`src/rtl/grf_wb_arbiter_pkg.sv`:
```
// grf_wb_arbiter_pkg: shared types for the GRF writeback arbiter.
package grf_wb_arbiter_pkg;
    localparam int GRF_ADDR_W = 5;
    typedef struct packed {
        logic [GRF_ADDR_W-1:0] addr;
        logic [31:0]           data;
        logic [31:0]           pc;
    } md_entry_t;
endpackage

```
`src/rtl/md_result_fifo.sv`:
```
// md_result_fifo: buffers mult/div results and exposes per-entry valid/addr for hazard lookup.
module md_result_fifo
    import grf_wb_arbiter_pkg::*;
#(
    parameter int DEPTH = 2
) (
    input  logic                                 clk,
    input  logic                                 reset,
    input  logic                                 push,
    input  logic                                 pop,
    input  md_entry_t                            push_entry,
    output md_entry_t                            head,
    output logic                                 full,
    output logic                                 empty,
    output logic [DEPTH-1:0]                     ent_valid,
    output logic [DEPTH-1:0][GRF_ADDR_W-1:0]     ent_addr
);
    localparam int PW = (DEPTH > 1) ? $clog2(DEPTH) : 1;
    localparam int CW = $clog2(DEPTH) + 1;

    md_entry_t         mem_q [DEPTH];
    md_entry_t         mem_d [DEPTH];
    logic [PW-1:0]     wr_q, wr_d, rd_q, rd_d, off;
    logic [CW-1:0]     cnt_q, cnt_d;
    logic              push_ok, pop_ok;

    always_comb begin
        full    = cnt_q == CW'(DEPTH);
        empty   = cnt_q == '0;
        push_ok = push && !full;
        pop_ok  = pop && !empty;
        head    = mem_q[rd_q];
        mem_d   = mem_q;
        if (push_ok) mem_d[wr_q] = push_entry;
        wr_d  = push_ok ? wr_q + PW'(1) : wr_q;
        rd_d  = pop_ok ? rd_q + PW'(1) : rd_q;
        cnt_d = cnt_q + CW'(push_ok) - CW'(pop_ok);
        off   = '0;
        // An entry is live when its distance from the read pointer is below the count.
        for (int i = 0; i < DEPTH; i++) begin
            off          = PW'(i) - rd_q;
            ent_valid[i] = {1'b0, off} < cnt_q;
            ent_addr[i]  = mem_q[i].addr;
        end
    end

    always_ff @(posedge clk) begin
        if (reset) begin
            wr_q  <= '0;
            rd_q  <= '0;
            cnt_q <= '0;
        end else begin
            wr_q  <= wr_d;
            rd_q  <= rd_d;
            cnt_q <= cnt_d;
        end
    end

    always_ff @(posedge clk) mem_q <= mem_d;
endmodule

```
`src/rtl/grf_wb_arbiter.sv`:
```
// grf_wb_arbiter: shares the GRF write port between the W stage (priority) and buffered mult/div results.
module grf_wb_arbiter
    import grf_wb_arbiter_pkg::*;
#(
    parameter int DEPTH        = 2,
    parameter int STARVE_LIMIT = 4
) (
    input  logic                  clk,
    input  logic                  reset,
    input  logic                  wb_we,
    input  logic [GRF_ADDR_W-1:0] wb_addr,
    input  logic [31:0]           wb_data,
    input  logic [31:0]           wb_pc,
    input  logic                  md_valid,
    output logic                  md_ready,
    input  logic [GRF_ADDR_W-1:0] md_addr,
    input  logic [31:0]           md_data,
    input  logic [31:0]           md_pc,
    output logic                  grf_we,
    output logic [GRF_ADDR_W-1:0] grf_addr,
    output logic [31:0]           grf_data,
    output logic [31:0]           grf_pc,
    output logic                  stall_o,
    input  logic [GRF_ADDR_W-1:0] q_addr1,
    input  logic [GRF_ADDR_W-1:0] q_addr2,
    output logic                  q_hit1,
    output logic                  q_hit2,
    output logic                  md_pending
);
    localparam logic [3:0] SL  = 4'(STARVE_LIMIT);
    localparam logic [3:0] SL1 = 4'(STARVE_LIMIT - 1);

    md_entry_t                        head;
    logic                             full, empty, push, grant_md;
    logic [DEPTH-1:0]                 ent_valid;
    logic [DEPTH-1:0][GRF_ADDR_W-1:0] ent_addr;
    logic [3:0]                       starve_q, starve_d;
    logic                             stall_q, stall_d;

    md_result_fifo #(.DEPTH(DEPTH)) u_fifo (
        .clk        (clk),
        .reset      (reset),
        .push       (push),
        .pop        (grant_md),
        .push_entry ('{addr: md_addr, data: md_data, pc: md_pc}),
        .head       (head),
        .full       (full),
        .empty      (empty),
        .ent_valid  (ent_valid),
        .ent_addr   (ent_addr)
    );

    always_comb begin
        md_ready   = !full;
        md_pending = !empty;
        stall_o    = stall_q;
        // $0 results complete the handshake but are never buffered.
        push       = md_valid && !full && (md_addr != '0);
        grant_md   = !wb_we && !empty;
        grf_we     = wb_we || grant_md;
        grf_addr   = wb_we ? wb_addr : grant_md ? head.addr : '0;
        grf_data   = wb_we ? wb_data : grant_md ? head.data : '0;
        grf_pc     = wb_we ? wb_pc   : grant_md ? head.pc   : '0;
        starve_d   = (empty || grant_md) ? '0 : (starve_q < SL) ? starve_q + 4'd1 : starve_q;
        stall_d    = grant_md ? 1'b0 : (!empty && starve_q == SL1) ? 1'b1 : stall_q;
        q_hit1     = 1'b0;
        q_hit2     = 1'b0;
        for (int i = 0; i < DEPTH; i++) begin
            q_hit1 = q_hit1 | (ent_valid[i] && ent_addr[i] == q_addr1 && q_addr1 != '0);
            q_hit2 = q_hit2 | (ent_valid[i] && ent_addr[i] == q_addr2 && q_addr2 != '0);
        end
    end

    always_ff @(posedge clk) begin
        if (reset) begin
            starve_q <= '0;
            stall_q  <= 1'b0;
        end else begin
            starve_q <= starve_d;
            stall_q  <= stall_d;
        end
    end
endmodule

```
`config.mk`:
```
export PLATFORM = asap7
export DESIGN_NAME = grf_wb_arbiter
export DESIGN_NICKNAME = d
export VERILOG_FILES = /design/src/rtl/grf_wb_arbiter_pkg.sv /design/src/rtl/md_result_fifo.sv /design/src/rtl/grf_wb_arbiter.sv
export SDC_FILE = /design/constraint.sdc
export NUM_CORES = 1
export LEC_CHECK = 0
export BUFFER_PORTS_ARGS = -buffer_cell BUFx2_ASAP7_75t_R
export CORE_ASPECT_RATIO = 1.25
export CORE_MARGIN = 1
export CORE_UTILIZATION = 45
export CORNER = TC
export CTS_CLUSTER_DIAMETER = 30
export DETAILED_ROUTE_END_ITERATION = 10
export GPL_ROUTABILITY_DRIVEN = 0
export PLACE_DENSITY = 0.71
export SYNTH_ARGS = -nofsm -noshare
export SYNTH_HDL_FRONTEND = slang
export SYNTH_SLANG_ARGS = --single-unit
```
`constraint.sdc`:
```
# times in ps, capacitances in fF
create_clock -name clk -period 660 [get_ports clk]
set_input_delay 99 -clock clk [delete_from_list [all_inputs] [get_ports clk]]
set_output_delay 99 -clock clk [all_outputs]
set_load 0.5 [all_outputs]
```
==> results by group <==
Status
  – Outcome: finished clean

Detailed routing
  – Routed len/inst: 2.09 µm
  – WL final: 2440 µm
  – Vias per Instance: 6.92
  – # DRC: 0
  – Detail Route Antenna Nets: 0
  – DRT Pass-1 Iters: 4
  – DR iter-0 viols: 165
  – Vias after detailed routing: 8089

Global routing
  – M3 GRT Util: 19.0%
  – Total GRT Usage: 9.56%
  – GRT busiest layer: M2
  – First-pass GRT wire length: 3760 µm
  – M2 usage: 20.5%
  – M4 Use GR: 3.37%
  – Grt total ovfl: 0
  – Vias in the first global route: 7805
  – Largest net degree at the start of global routing: 139

Clock tree
  – CTS tree: done
  – H-tree Lvls: 4
  – Root Buffer: BUFx4
  – # hold bufs at CTS: 0
  – Post-CTS setup buffers: 0
  – Clock Sinks: 147
  – CTS buffer count: 17
  – Clk Latency, worst-skew pair: 83 ps
  – Clock transition at the registers of the reported paths: 15 ps
  – Clk buf depth: 2
  – Post_cts resized: 0

Synth
  – Distinct cells, synth: 29
  – Syn avg cell area: 0.127 µm²
  – Ys Warns: 1
  – Post-synth top cells: DFFHQNx1, NAND2x1, INVx1
  – Top-count cell post-synth: DFFHQNx1
  – Yosys reg bits: 147
  – Gate Count Post-Synth: 847
  – Area share of the largest cell type after synthesis: 39.8%
  – Cell taking the most area after synthesis: DFFHQNx1
  – Most area-consuming cells after synthesis: DFFHQNx1, NAND2x1, AO32x1
  – Seq/Total Area, Yosys: 39.8%
  – Synth Cell Area: 108 µm²
  – Net Count, Synth: 999
  – Most common flop cell mapped by yosys: DFFHQNx1
  – Synth async-reset ratio: 0%

Final layout
  – Fin nets: 1183
  – Ant. Diodes: 0
  – P&R area growth vs syn: 18.1%
  – Layout cell share with drive strength beyond 1: 40.3%

Floorplan
  – Initial core utilization: 45.9%
  – Die ar.: 305 µm²
  – # rows: 63
  – Chip height: 19.3 µm
  – Number of I/O pins: 227
  – Core Area: 234 µm²
  – Die width: 15.8 µm

Critical path
  – CP Data Arrival Time: 454 ps
  – Setup crit end kind: output port
  – Req. time, crit path: 561 ps
  – Startpoint class of the critical path: flop
  – Critical path type: flop to output port
  – Crit Path Max Fanout: 64

STA
  – Final hold vios: 0
  – RSZ-0062 raised after global routing: false
  – Skew final: 5.06 ps
  – Worst Tran Pin Value: 275 ps
  – Max_slew headroom: 13.9%
  – Sum Neg Setup Slack: 0 ps
  – Final Max Slew Viols: 0
  – Final setup viols: 0
  – Crit path time final: 553 ps
  – Fmax: 1.81 GHz
  – Fin Hold WS: 32.9 ps
  – Fin crit share: 83.8%

Power and ir drop
  – Max IR drop VDD: 2.15 mV
  – Power Density: 6600 nW/µm²
  – Leakage: 0.103 µW

Job
  – Total of max-cap violations: 0

Place
  – Hpwl dp: 1590 µm
  – # port buffers: 226

Worst hold path
  – Worst hold path class: input port to flop
## logic make-up (layout without fill, tap and decap cells)
logic type / count (synthesis) / after routing / share of synthesized area [%]
and+or+nand+nor: 309 / 309 / 25.5
AOI/OAI and AO/OA: 222 / 222 / 22.0
DFF: 147 / 147 / 39.8
xor gates and xnor gates: 20 / 20 / 2.98
buffers and inverters: 149 / 345 / 9.69
## through the flow
step	cells	total power, µW	setup slack [ps]	utilization, %	cell area [µm²]
CTS	1169	843	103	54.2	127
finish	1169	839	107	54.2	127
floorplan	847	557	348	-	108
global route	1169	864	87.2	54.2	127
detailed placement	1138	595	194	52.0	122
global placement	1138	594	193	52.0	122
## path summary, 6_finish.rpt
kind / start / to / slack (ps) / cells after the start
hold / removal: reset / stall_o / 33 / 2
hold reg to reg: starve_q[3] / starve_q[3] / 54 / 1
setup / recovery: u_fifo.rd_q / grf_addr[1] / 107 / 5
setup reg to reg: u_fifo.wr_q / u_fifo.mem_q[21] / 271 / 4
## layout by cell type (no fill, tap or decap), types with 3 or more instances in the layout
cell type / Yosys / final
BUFx2: 42 / 228
DFFHQNx1: 147 / 145
NAND2x1: 140 / 140
INVx1: 81 / 80
OA21x2: 75 / 75
NOR2x1: 74 / 74
OR3x1: 74 / 74
AO32x1: 69 / 69
AO21x2: 50 / 50
AO21x1: 20 / 20
BUFx10: 0 / 18
XOR2x2: 14 / 14
XNOR2x2: 6 / 6
AND2x2: 5 / 5
INVx3: 0 / 5
BUFx3: 11 / 5
AND4x1: 4 / 4
INVx5: 0 / 4
NOR3x1: 3 / 3
OR5x1: 3 / 3
## worst max-delay path: stages, from the launching register on
cell and delay, ps:
DFFHQNx3 110, INVx3 129, BUFx3 58, NAND2x1 11
AO32x1 30, BUFx2 20
## routing by layer
| layer | wire length, µm | up-vias | part of all wire (%) |
|---|---|---|---|
| M1 | - | 3243 | - |
| M2 | 920 | 4240 | 38 |
| M3 | 1140 | 460 | 47 |
| M4 | 234 | 142 | 9.6 |
| M5 | 146 | 4 | 6.0 |
| M6 | 0 | 0 | 0 |
| M7 | 0 | - | 0 |
## flip-flops by register name, summed over array words and instances (netlist names)
register         count
starve_q             4
u_fifo.cnt_q         2
u_fifo.rd_q          1
u_fifo.wr_q          1
u_fifo.mem_q       128
u_fifo.ent_addr     10
stall_o              1
## area by class of cell
type | instances | area [µm²]
flip-flops and latches | 147 | 42.9
clock inverters | 9 | 1.02
clock buffers | 22 | 4.36
inverters | 81 | 3.57
well taps | 126 | 3.67
repair buffers | 233 | 17.2
multi-input cells | 551 | 54.3
fillers | 1301 | 107
## report_power, final
part,internal [µW],switching [µW]
clock,143,108
combinational,113,82.1
sequential,346,45.6
(Power assumes the default switching activity.)
